## src/rtl/alu_ctrl.sv

```systemverilog
// ALU sequencing controller: accepts an operation request and launches the ALU.
// It waits for the ALU to report ready, with a timeout, then pulses done.
// Outputs are decoded from the state and forced low while reset is asserted.
module alu_ctrl #(
    parameter int unsigned OPW     = 4,
    parameter int unsigned TIMEOUT = 15   // legal range 1..255
) (
    input  logic           clk,
    input  logic           reset,
    input  logic           start,
    input  logic [OPW-1:0] opcode,
    input  logic           ALU_ready,
    output logic           ALU_start,
    output logic [OPW-1:0] ALU_op,
    output logic           flags_we,
    output logic           busy,
    output logic           done,
    output logic           error
);

    typedef enum logic [1:0] {StIdle, StIssue, StWait, StDone} state_e;

    // Counter value seen in the final permitted WAIT cycle
    localparam logic [7:0] CntLast = 8'(TIMEOUT - 1);

    state_e           state_q, state_d;
    logic [7:0]       cnt_q;
    logic [OPW-1:0]   op_q;
    logic             error_q;
    logic             wait_expired;

    // Ready takes priority, so expiry only counts when ALU_ready is low
    assign wait_expired = (state_q == StWait) && !ALU_ready && (cnt_q == CntLast);

    // State register
    always_ff @(posedge clk) begin
        if (reset) begin
            state_q <= StIdle;
        end else begin
            state_q <= state_d;
        end
    end

    // Next-state decode
    always_comb begin
        state_d = state_q;
        case (state_q)
            StIdle:  if (start) state_d = StIssue;
            StIssue: state_d = StWait;
            StWait:  if (ALU_ready || wait_expired) state_d = StDone;
            StDone:  state_d = StIdle;
            default: state_d = StIdle;
        endcase
    end

    // Opcode capture, wait counter and sticky error flag
    always_ff @(posedge clk) begin
        if (reset) begin
            cnt_q   <= 8'd0;
            op_q    <= '0;
            error_q <= 1'b0;
        end else begin
            case (state_q)
                StIdle: begin
                    if (start) begin
                        op_q    <= opcode;
                        error_q <= 1'b0;
                    end
                end
                StIssue: cnt_q <= 8'd0;
                StWait: begin
                    if (wait_expired) begin
                        error_q <= 1'b1;
                    end else if (!ALU_ready) begin
                        cnt_q <= cnt_q + 8'd1;
                    end
                end
                default: ;
            endcase
        end
    end

    // Output decode; strobes are suppressed during reset so an aborted op leaves no trace
    always_comb begin
        ALU_start = 1'b0;
        flags_we  = 1'b0;
        busy      = 1'b0;
        done      = 1'b0;
        if (!reset) begin
            case (state_q)
                StIssue: begin
                    ALU_start = 1'b1;
                    busy      = 1'b1;
                end
                StWait: begin
                    flags_we = ALU_ready;
                    busy     = 1'b1;
                end
                StDone: begin
                    done = 1'b1;
                    busy = 1'b1;
                end
                default: ;
            endcase
        end
    end

    assign ALU_op = op_q;
    assign error  = error_q;

endmodule

```

## config.mk

```make
export PLATFORM = asap7
export DESIGN_NAME = alu_ctrl
export DESIGN_NICKNAME = d
export VERILOG_FILES = /design/src/rtl/alu_ctrl.sv
export SDC_FILE = /design/constraint.sdc
export NUM_CORES = 1
export LEC_CHECK = 0
export ABC_AREA = 1
export BUFFER_PORTS_ARGS = -buffer_cell BUFx3_ASAP7_75t_R
export CORE_MARGIN = 1.2
export CORE_UTILIZATION = 55
export CORNER = WC
export CTS_BUF_LIST = BUFx8_ASAP7_75t_R BUFx16f_ASAP7_75t_R
export DETAILED_ROUTE_END_ITERATION = 10
export GPL_TIMING_DRIVEN = 0
export PLACE_DENSITY = 0.76
export RECOVER_POWER = 25
export SLEW_MARGIN = 10
export SYNTH_ARGS = -nofsm -noshare
export SYNTH_HDL_FRONTEND = slang
export SYNTH_SLANG_ARGS = --single-unit
```

## constraint.sdc

```tcl
# times in ps, capacitances in fF
create_clock -name clk -period 385 [get_ports clk]
set_input_delay 77 -clock clk [delete_from_list [all_inputs] [get_ports clk]]
set_output_delay 77 -clock clk [all_outputs]
set_load 0.5 [all_outputs]
```

Yosys cells after proc, flatten, opt, wreduce, memory -nomap -nowiden
Cells that the tools add are included.
{ "word_totals": {"ff_bits": 15, "word_cells": 43, "in_bits": 8, "out_inout_bits": 9} }
{ "op_classes": {"reduce_logical": 12, "n_eq_ne": 9, "mux": 17, "add_sub_neg": 1} }
{ "ops": {"columns": ["operator", "n"], "rows": [
  ["$mux W8", 2],
  ["$pmux W8 S2", 1],
  ["$mux W1", 10],
  ["$add A8 B1 Y8 const B", 1],
  ["$eq A8 B4 Y1 const B", 1],
  ["$ne A2 B2 Y1 const B", 4],
  ["$pmux W2 S4", 1],
  ["$reduce_and A3 Y1", 2],
  ["$eq A2 B2 Y1 const B", 2],
  ["$mux W2", 2],
  ["$reduce_and A2 Y1", 2],
  ["$reduce_bool A2 Y1", 2],
  ["$reduce_or A3 Y1", 1],
  ["$eq A2 B1 Y1 const B", 1],
  ["$logic_and A1 B1 Y1", 2],
  ["$logic_not A2 Y1", 1],
  ["$ne A2 B1 Y1 const B", 1],
  ["$pmux W1 S2", 1],
  ["$logic_not A1 Y1", 1],
  ["$logic_or A1 B1 Y1", 1]
]} }

Longest topological paths before layout
Gate-level depths: netlist of the first run.
{ "depth": {"depth_word": 6, "mapped_depth": 7, "depth_no_buf": 7} }

Worst setup path before layout of the first run
Ideal clock, no wire load.
{ "synth_timing": {"path_type": "reg2reg", "from": "register state_q[1]", "to": "register cnt_q[5]", "required_ps": 355.0, "arrival_ps": 308.5, "slack_ps": 46.5, "path_stages_with_launch": 8, "setup_time_ps": 30.0, "period_less_slack_ps": 338.5, "path_cell_list": "DFFHQNx1 -> INVx3 -> NAND2x2 -> NOR2x2 -> OAI21x1 -> NAND2x2 -> AOI21x1 -> NOR2x2"} }
{ "synth_via": {"elab_chain_len": 5, "word_cells_on_any_way": 9} }
{ "synth_lines": {"columns": ["item", "line_no", "source"], "rows": [
  ["start, declared", "26", "state_e state_q, state_d;"],
  ["start signal, assigned", "38", "state_q <= StIdle;"],
  ["start signal, assigned", "40", "state_q <= state_d;"],
  ["$eq A2 B2 Y1", "33, 63", null],
  ["$logic_and A1 B1 Y1 (2 in series)", "33", "assign wait_expired = (state_q == StWait) && !ALU_ready && (cnt_q == CntLast);"],
  ["$ne A2 B2 Y1 (no source line)", null, null],
  ["$reduce_and A3 Y1 (no source line)", null, null],
  ["end signal, assigned", "75", "cnt_q <= cnt_q + 8'd1;"],
  ["end, declared", "27", "logic [7:0] cnt_q;"]
]} }
Several ways; a longest one is shown, not always the timed one.
A chain may end at the register's enable or synchronous reset.

Worst setup path after layout of the first run
{ "layout_timing": {"from": "register state_q[1]", "to": "output port flags_we"} }
{ "layout_via": {"elab_chain_len": 3} }
{ "layout_lines": {"columns": ["item", "line_no", "source"], "rows": [
  ["$eq A2 B2 Y1", "90", "case (state_q)"],
  ["$mux W1", "90", null],
  ["$mux W1", "89", "if (!reset) begin"],
  ["end, declared", "15", "output logic flags_we,"]
]} }
Every way passes these cells.

==> flow_summary.yaml, run 1 <==
clock_tree:
  clock_latency_ps: 62
  clockRootBuffer: "BUFx8"
  htreeDepth: 1
  clockBufferDepth: 2
  cts.sinks: 15
  cts_hold_buf: 0
  clk_pin_slew_ps: 20
  cts_tree: "done"
  cts_buffers: 3
sta:
  relSlewSlack_pct: 51.9
  fin_skew_ps: 1.88
  min_period_ps: 377
  fmax_mhz: 2650
  tightest_slew_ps: 154
  finalSetupTns_ps: 0
  holdWs_ps: 49.8
  slew_violations: 0
  hold_viol: 0
  setup_viol: 0
  fin_crit_sh_pct: 98.0
setup_path:
  crit_required_ps: 308
  cp.arrival_ps: 300
  path_max_fanout: 4
  r2r_cells: 7
  crit_type: "reg -> out"
  critPathLaunchType: "flip-flop"
  reg2reg_slack_ps: 22
  endpoint_kind: "output pin"
  reg2reg_from: "cnt_q[0]"
  rr_endpoint: "cnt_q[5]"
detailed_routing:
  final_antenna_net_count: 0
  drc: 0
  finalWirelength_um: 254
  vias_per_cell: 5.76
  post_drt_wl_per_cell_um: 1.40
  vias: 1048
  drt-initial-drc-count: 22
  drt-pass1-iter-count: 2
layout:
  nets: 155
  drive_above_1_share_pct: 37.7
  stdcell_area_um2: 17.9
  syn2layout_area_growth_pct: 21.2
  fillCellCount: 141
  diodes: 0
  fin_cells: 182
  post-route-util_pct: 71.9
global_route:
  grt_overflow: 0
  grt_usage_pct: 5.68
  grt_max_degree: 11
  grt_pass1_vias: 1054
  grt_pass1_wl_um: 432
logic_synthesis:
  yosysUniqueCellTypes: 22
  synth_cells: 124
  synth_seq_area_share_pct: 29.6
  synth_nets: 132
  synth-seq-cells: 15
  yosys.area.top_type: "DFFHQNx1"
  netlist_area_um2: 14.8
  synth.area.top_cells: "DFFHQNx1 30%, AOI21x1 10%, NAND2x1 10%, OA21x2 9.7%, INVx1 5.3%"
  syn_avg_cell_area_um2: 0.119
  netlist.area_leader.share_pct: 29.6
  yosysWarnings: 1
floorplan:
  dieArea_um2: 57.5
  fp.dieW_um: 7.58
  ios: 17
  fp.dieH_um: 7.58
  coreArea_um2: 24.9
  rows: 18
  start_util_pct: 59.3
power:
  leakage_uw: 0.234
  p_per_area_nw_per_um2: 5090
  irDropWorstVdd_mv: 3.34
worst_hold_path:
  holdPathStages: 2
  hold_class: "in -> reg"
  min-delay-start: "opcode[0]"
  min_to: "ALU_op[0]"
placement:
  placed_cell_area_um2: 17.1
  post-dp-hpwl_um: 200
  io_buffer_count: 15
  gp_congestion: 0.490
  place_inst: 175
status:
  status: "finished clean"
run:
  drv_cap: 0
[cell type report]
class                           instances  area (um2)  share of cell area [%]
Tap cell                               36        1.05                    5.86
Timing Repair Buffer                   18        1.49                    8.30
Clock buffer                            3       0.525                    2.93
Clock inverter                          1      0.0583                   0.325
Multi-Input combinational cell         85        9.10                    50.8
Inverter                               21        1.04                    5.78
Sequential cell                        15        4.37                    24.4
Buffer                                  3       0.292                    1.63
[flip-flops by register name, summed over array words and instances, names as in the netlist]
name / flops
state_q: 2
error: 1
cnt_q: 8
ALU_op: 4
[kinds of logic after synthesis]
family	Yosys count	synth area share, %
and+or+nand+nor	51	36.3
AOI/OAI and AO/OA	34	25.2
buffers and inverters	24	8.88
DFF	15	29.6
[critical path, stage by stage, from the launching register on]
cell and delay [ps]:
DFFHQNx1 90, INVx3 26, NAND2x2 28, INVx2 26
AND3x1 41, BUFx3 26
[placed cells by master, fill, tap and decap left out, drive strengths merged]
master	count
AND2	4
NOR2	14
NOR3	1
BUF	24
DFFHQN	15
AOI21	13
AOI22	1
NAND3	4
OAI21	4
NAND2	20
AND3	6
INV	22
OA21	14
AO21	2
AND4	1
OR3	1
[metal layers]
| layer | global-route usage, % | wire (um) | share of wire [%] |
|---|---|---|---|
| M6 | 0 | 0 | 0 |
| M2 | 11.7 | 103 | 41 |
| M7 | 0 | 0 | 0 |
| M4 | 1.64 | 11 | 4.3 |
| M3 | 12.1 | 125 | 49 |
| M5 | 2.04 | 14 | 5.5 |
[synthesized netlist by cell type]
cell type  number
NOR2x1          9
AND4x1          1
AO21x1          2
AND2x4          1
AND2x2          3
INVx3           2
INVx4           1
AOI22x1         1
OAI21x1         4
OA21x2         14
NOR2x2          5
AOI21x1        13
OR3x1           1
BUFx2           2
NOR3x1          1
NAND2x1        17
AND3x1          6
NAND2x2         3
INVx1          18
NAND3x1         4
BUFx6f          1
DFFHQNx1       15
[what timing repair did]
| action | CTS | global route |
|---|---|---|
| setup buffers | 2 | 1 |
| endpoints found under the hold margin | 0 | 0 |
| endpoints found under the setup margin | 1 | 1 |
| resized for setup | 1 | 0 |
[per-stage QoR]
step                      power, uW  setup WS [ps]
after detailed placement       57.9           19.3
after global placement         57.7           21.9
after global routing           93.5          -1.13
after floorplan                53.1           46.5
final                          91.1           7.87
after CTS                      91.8           3.76
[where the power goes]
group | total (uW) | leakage, uW | internal [uW] | switching, uW
registers | 39.8 | 0.0393 | 38.7 | 1.03
logic | 17.3 | 0.184 | 7.86 | 9.29
clock network | 34.0 | 0.0106 | 21.2 | 12.8
total | 91.1 | 0.234 | 67.8 | 23.1
[how the worst max path moves through the flow]
stage	end	slack (ps)	from
after global routing	flags_we	-1	state_q[1]
final	flags_we	8	state_q[1]
after detailed placement	ALU_start	19	reset
after global placement	cnt_q[5]	22	state_q[1]
after floorplan	cnt_q[5]	47	state_q[1]
after CTS	flags_we	4	state_q[1]
No activity file was read; power rests on OpenSTA's default activity.
==> run 2, diff against run 1 <==
--- a/config.mk
+++ b/config.mk
@@ -7,13 +7,14 @@
 export LEC_CHECK = 0
 export ABC_AREA = 1
 export BUFFER_PORTS_ARGS = -buffer_cell BUFx3_ASAP7_75t_R
+export CAP_MARGIN = 10
 export CORE_MARGIN = 1.2
-export CORE_UTILIZATION = 55
+export CORE_UTILIZATION = 50
 export CORNER = WC
 export CTS_BUF_LIST = BUFx8_ASAP7_75t_R BUFx16f_ASAP7_75t_R
 export DETAILED_ROUTE_END_ITERATION = 10
 export GPL_TIMING_DRIVEN = 0
-export PLACE_DENSITY = 0.76
+export PLACE_DENSITY = 0.7
 export RECOVER_POWER = 25
 export SLEW_MARGIN = 10
 export SYNTH_ARGS = -nofsm -noshare
==> run 2 against run 1 <==
Net effect:
- fmax up 2.0%
- sequential power about the same
- utilization shrank 6.2 points
- sequential cell count did not move
- via count did not move
- cell count grew 1.6%
- global-route usage rose by 0.10 points
- count of clock-buffer cells in the layout unchanged
==> flow_summary.yaml, run 2 (synthesis gave the netlist of run 1 again) <==
sta:
  fin_skew_ps: 2.05
  fin_crit_sh_pct: 96.0
  min_period_ps: 370
  holdWs_ps: 50.6
  rsz0062_at_grt: "no"
  finalSetupTns_ps: 0
  hold_viol: 0
  tightest_slew_ps: 155
  setup_viol: 0
  slew_violations: 0
  fmax_mhz: 2700
  relSlewSlack_pct: 51.6
global_route:
  grt_usage_pct: 5.78
  grt_overflow: 0
  grt_pass1_vias: 1043
  grt_max_degree: 11
  grt_pass1_wl_um: 439
clock_tree:
  cts_buffers: 3
  cts_tree: "done"
  cts_hold_buf: 0
  cts.sinks: 15
  clk_pin_slew_ps: 19
  clock_latency_ps: 62
  htreeDepth: 1
  clockRootBuffer: "BUFx8"
  clockBufferDepth: 2
floorplan:
  fp.dieH_um: 7.84
  ios: 17
  start_util_pct: 53.9
  rows: 19
  fp.dieW_um: 7.84
  dieArea_um2: 61.4
  coreArea_um2: 27.4
detailed_routing:
  vias: 1048
  drt-initial-drc-count: 18
  vias_per_cell: 5.66
  finalWirelength_um: 257
  drt-pass1-iter-count: 2
  final_antenna_net_count: 0
  post_drt_wl_per_cell_um: 1.39
  drc: 0
status:
  status: "finished clean"
placement:
  io_buffer_count: 15
  post-dp-hpwl_um: 210
  gp_congestion: 0.477
  place_inst: 177
layout:
  fin_cells: 185
  drive_above_1_share_pct: 37.4
  largest-register: "cnt_q"
  final_cell_mix: "18 x INVx1, 17 x NAND2x1, 15 x DFFHQNx1, 14 x OA21x2, 13 x AOI21x1"
  final_common_cell: "INVx1"
  largest_reg_flops: 8
  syn2layout_area_growth_pct: 21.9
  diodes: 0
  post-route-util_pct: 65.7
  nets: 156
setup_path:
  r2r_cells: 7
  crit_required_ps: 308
  cp.arrival_ps: 293
  endpoint_kind: "output pin"
  crit_type: "reg -> out"
  path_max_fanout: 4
  critPathLaunchType: "flip-flop"
power:
  leakage_uw: 0.234
  p_per_area_nw_per_um2: 5030
  irDropWorstVdd_mv: 3.79
  power.total_uw: 90.7
run:
  drv_cap: 0
worst_hold_path:
  holdPathStages: 2
  hold_class: "in -> reg"
-- run 2: worst max-delay path, cell delays in order, from the launching register on --
cell	delay, ps
DFFHQNx1	103
NAND2x2	32
INVx2	28
AND3x1	42
BUFx3	26
-- run 2: worst paths after layout --
path / start / endpoint / slack [ps]
hold / removal: opcode[3] / ALU_op[3] / 51
hold reg to reg: error / error / 115
setup / recovery: state_q[0] / flags_we / 15
setup reg to reg: cnt_q[0] / cnt_q[5] / 26
-- run 2: what timing repair did --
item / 4_1_cts / 5_1_grt
setup endpoints to repair: 1 / 1
resized for setup: 1 / 0
cloned: 0 / 0
pin swaps: 0 / 1
setup buffers: 3 / 1
-- run 2: cell type report --
| type | count | area [um2] |
|---|---|---|
| multi-input cells | 85 | 9.10 |
| inverters | 21 | 1.04 |
| fillers | 168 | 9.40 |
| flip-flops and latches | 15 | 4.37 |
| well taps | 38 | 1.11 |
| clock buffers | 3 | 0.525 |
| plain buffers | 3 | 0.292 |
| clock inverters | 1 | 0.0437 |
| repair buffers | 19 | 1.55 |
-- run 2: routing by layer --
layer	wire length (um)	part of all wire [%]	track usage, %	vias up
M7	0	0	0	-
M6	0	0	0	0
M5	13	5.1	2.97	0
M4	14	5.4	1.65	13
M3	126	49	11.5	32
M2	104	40	12.1	561
M1	-	-	-	442
-- run 2: metrics by stage --
stage,cell area (um2),setup WS (ps)
after global placement,17.2,18.5
after floorplan,14.8,46.5
final,18.0,15.3
after detailed placement,17.2,16.8
after global routing,18.0,2.87
after CTS,18.0,5.46
-- run 2: where the power goes --
| group | switching, uW | internal [uW] |
|---|---|---|
| sequential | 1.14 | 38.7 |
| combinational | 9.30 | 7.99 |
| clock | 12.2 | 21.1 |
| total | 22.6 | 67.8 |
==> run 3, diff against run 2 <==
--- a/config.mk
+++ b/config.mk
@@ -14,7 +14,7 @@
 export CTS_BUF_LIST = BUFx8_ASAP7_75t_R BUFx16f_ASAP7_75t_R
 export DETAILED_ROUTE_END_ITERATION = 10
 export GPL_TIMING_DRIVEN = 0
-export PLACE_DENSITY = 0.7
+export PLACE_DENSITY = 0.73
 export RECOVER_POWER = 25
 export SLEW_MARGIN = 10
 export SYNTH_ARGS = -nofsm -noshare
==> run 3 against run 2 <==
Net effect:
- register-to-register slack worse by 4 ps
- non-clock buffer count shrank 1
- power grew 0.69%
- sequential share of layout area about the same
- largest cell class unchanged
==> flow_summary.yaml, run 3 (synthesis gave the netlist of run 1 again) <==
status:
  status: "finished clean"
worst_hold_path:
  hold_class: "in -> reg"
  holdPathStages: 2
  min_to: "ALU_op[1]"
  min-delay-start: "opcode[1]"
clock_tree:
  htreeDepth: 1
  clockRootBuffer: "BUFx8"
  cts.sinks: 15
  cts_buffers: 3
  clk_pin_slew_ps: 20
  clockBufferDepth: 2
  clock_latency_ps: 62
  cts_hold_buf: 0
  cts_tree: "done"
layout:
  post-route-util_pct: 65.6
  syn2layout_area_growth_pct: 21.7
  final_cell_mix: "18 x INVx1, 17 x NAND2x1, 15 x DFFHQNx1, 14 x OA21x2"
  nets: 155
  stdcell_area_um2: 18.0
  fillCellCount: 150
  multi_input_area_um2: 9.10
  seqCellArea_um2: 4.37
  largest_reg_flops: 8
  drive_above_1_share_pct: 37.0
  final_common_cell: "INVx1"
  largest-register: "cnt_q"
  diodes: 0
detailed_routing:
  post_drt_wl_per_cell_um: 1.45
  drt-pass1-iter-count: 3
  drt-initial-drc-count: 42
  vias: 1061
  finalWirelength_um: 267
  drc: 0
  vias_per_cell: 5.77
  final_antenna_net_count: 0
global_route:
  grt_pass1_vias: 1052
  grt_usage_pct: 5.99
  grt_max_degree: 11
  grt_pass1_wl_um: 454
  grt_overflow: 0
floorplan:
  dieArea_um2: 61.4
  coreArea_um2: 27.4
  fp.dieW_um: 7.84
  rows: 19
  fp.dieH_um: 7.84
  start_util_pct: 53.9
  ios: 17
run:
  drv_cap: 0
sta:
  tightest_slew_ps: 160
  finalSetupTns_ps: 0
  min_period_ps: 377
  fmax_mhz: 2650
  fin_crit_sh_pct: 98.0
  hold_viol: 0
  fin_skew_ps: 2.03
  relSlewSlack_pct: 50.0
  slew_violations: 0
  rsz0062_at_grt: "yes"
  setup_viol: 0
power:
  pwr-share-clk_pct: 36.9
  intPower_uw: 67.8
  switching_share_pct: 25.5
  p_comb_share_pct: 19.6
  leakage_uw: 0.235
  seq_power_share_pct: 43.6
  p_per_area_nw_per_um2: 5070
  power.total_uw: 91.3
  irDropWorstVdd_mv: 2.72
  p_switching_uw: 23.2
setup_path:
  r2r_cells: 7
  endpoint_kind: "output pin"
  crit_required_ps: 308
  worst_path_max_delay_cell: "DFFHQNx1"
  path_max_fanout: 4
  reg2reg_slack_ps: 23
  crit_path_max_incr_delay_ps: 91
  path_cells: "INVx3 > NAND2x2 > INVx3 > AND3x1 > BUFx3"
  cp.arrival_ps: 300
  reg2reg_from: "cnt_q[0]"
  critPathLaunchType: "flip-flop"
  rr_endpoint: "cnt_q[5]"
  crit_type: "reg -> out"
  path_common_cell: "INVx3"
placement:
  placed_cell_area_um2: 17.2
  io_buffer_count: 15
  post-dp-hpwl_um: 207
  gp_congestion: 0.483
-- run 3: worst max-delay path by stage --
stage	startpoint	end	slack, ps	cells past startpoint
after global routing	state_q[1]	flags_we	-3	5
after CTS	state_q[1]	flags_we	2	5
after floorplan	state_q[1]	cnt_q[5]	47	7
after global placement	state_q[1]	cnt_q[5]	17	7
after detailed placement	state_q[1]	cnt_q[5]	15	7
final	state_q[1]	flags_we	8	5
-- run 3: what timing repair did --
item,4_1_cts,5_1_grt
resized for setup,1,2
setup endpoints to repair,1,2
gates cloned,0,0
pin swaps,0,1
setup buffers,2,1
-- run 3: through the flow --
stage	setup slack (ps)	hold WS, ps	cells
5_1_grt	-2.88	48.7	184
4_1_cts	2.14	50.4	183
6_report	7.55	50.0	184
3_3_place_gp	17.4	115	177
3_5_place_dp	15.5	115	177
2_1_floorplan	46.5	94.1	124
-- run 3: layer usage --
metal / global-route usage (%) / wire, um
M3: 12.4 / 135
M7: 0 / 0
M4: 1.93 / 19
M2: 12.6 / 102
M6: 0 / 0
M5: 2.19 / 10
-- run 3: critical path, delay by kind of cell, from the launching register on --
kind,cells,cell delay (ps)
buf+inv,3,77
flops,1,91
simple gates,2,69
-- run 3: cell type report --
class | instances | area share (%)
Inverter | 21 | 5.83
Buffer | 3 | 1.62
Sequential cell | 15 | 24.3
Timing Repair Buffer | 18 | 8.35
Clock inverter | 1 | 0.243
Clock buffer | 3 | 2.92
Multi-Input combinational cell | 85 | 50.6
Tap cell | 38 | 6.16
-- run 3: power groups by stage --
stage | clock, uW | combinational, uW | sequential [uW]
after floorplan | 0 | 12.0 | 41.1
after CTS | 33.7 | 17.8 | 39.8
after global routing | 35.3 | 18.9 | 39.8
after global placement | 0 | 16.7 | 41.2
after detailed placement | 0 | 16.9 | 41.2
final | 33.7 | 17.8 | 39.8
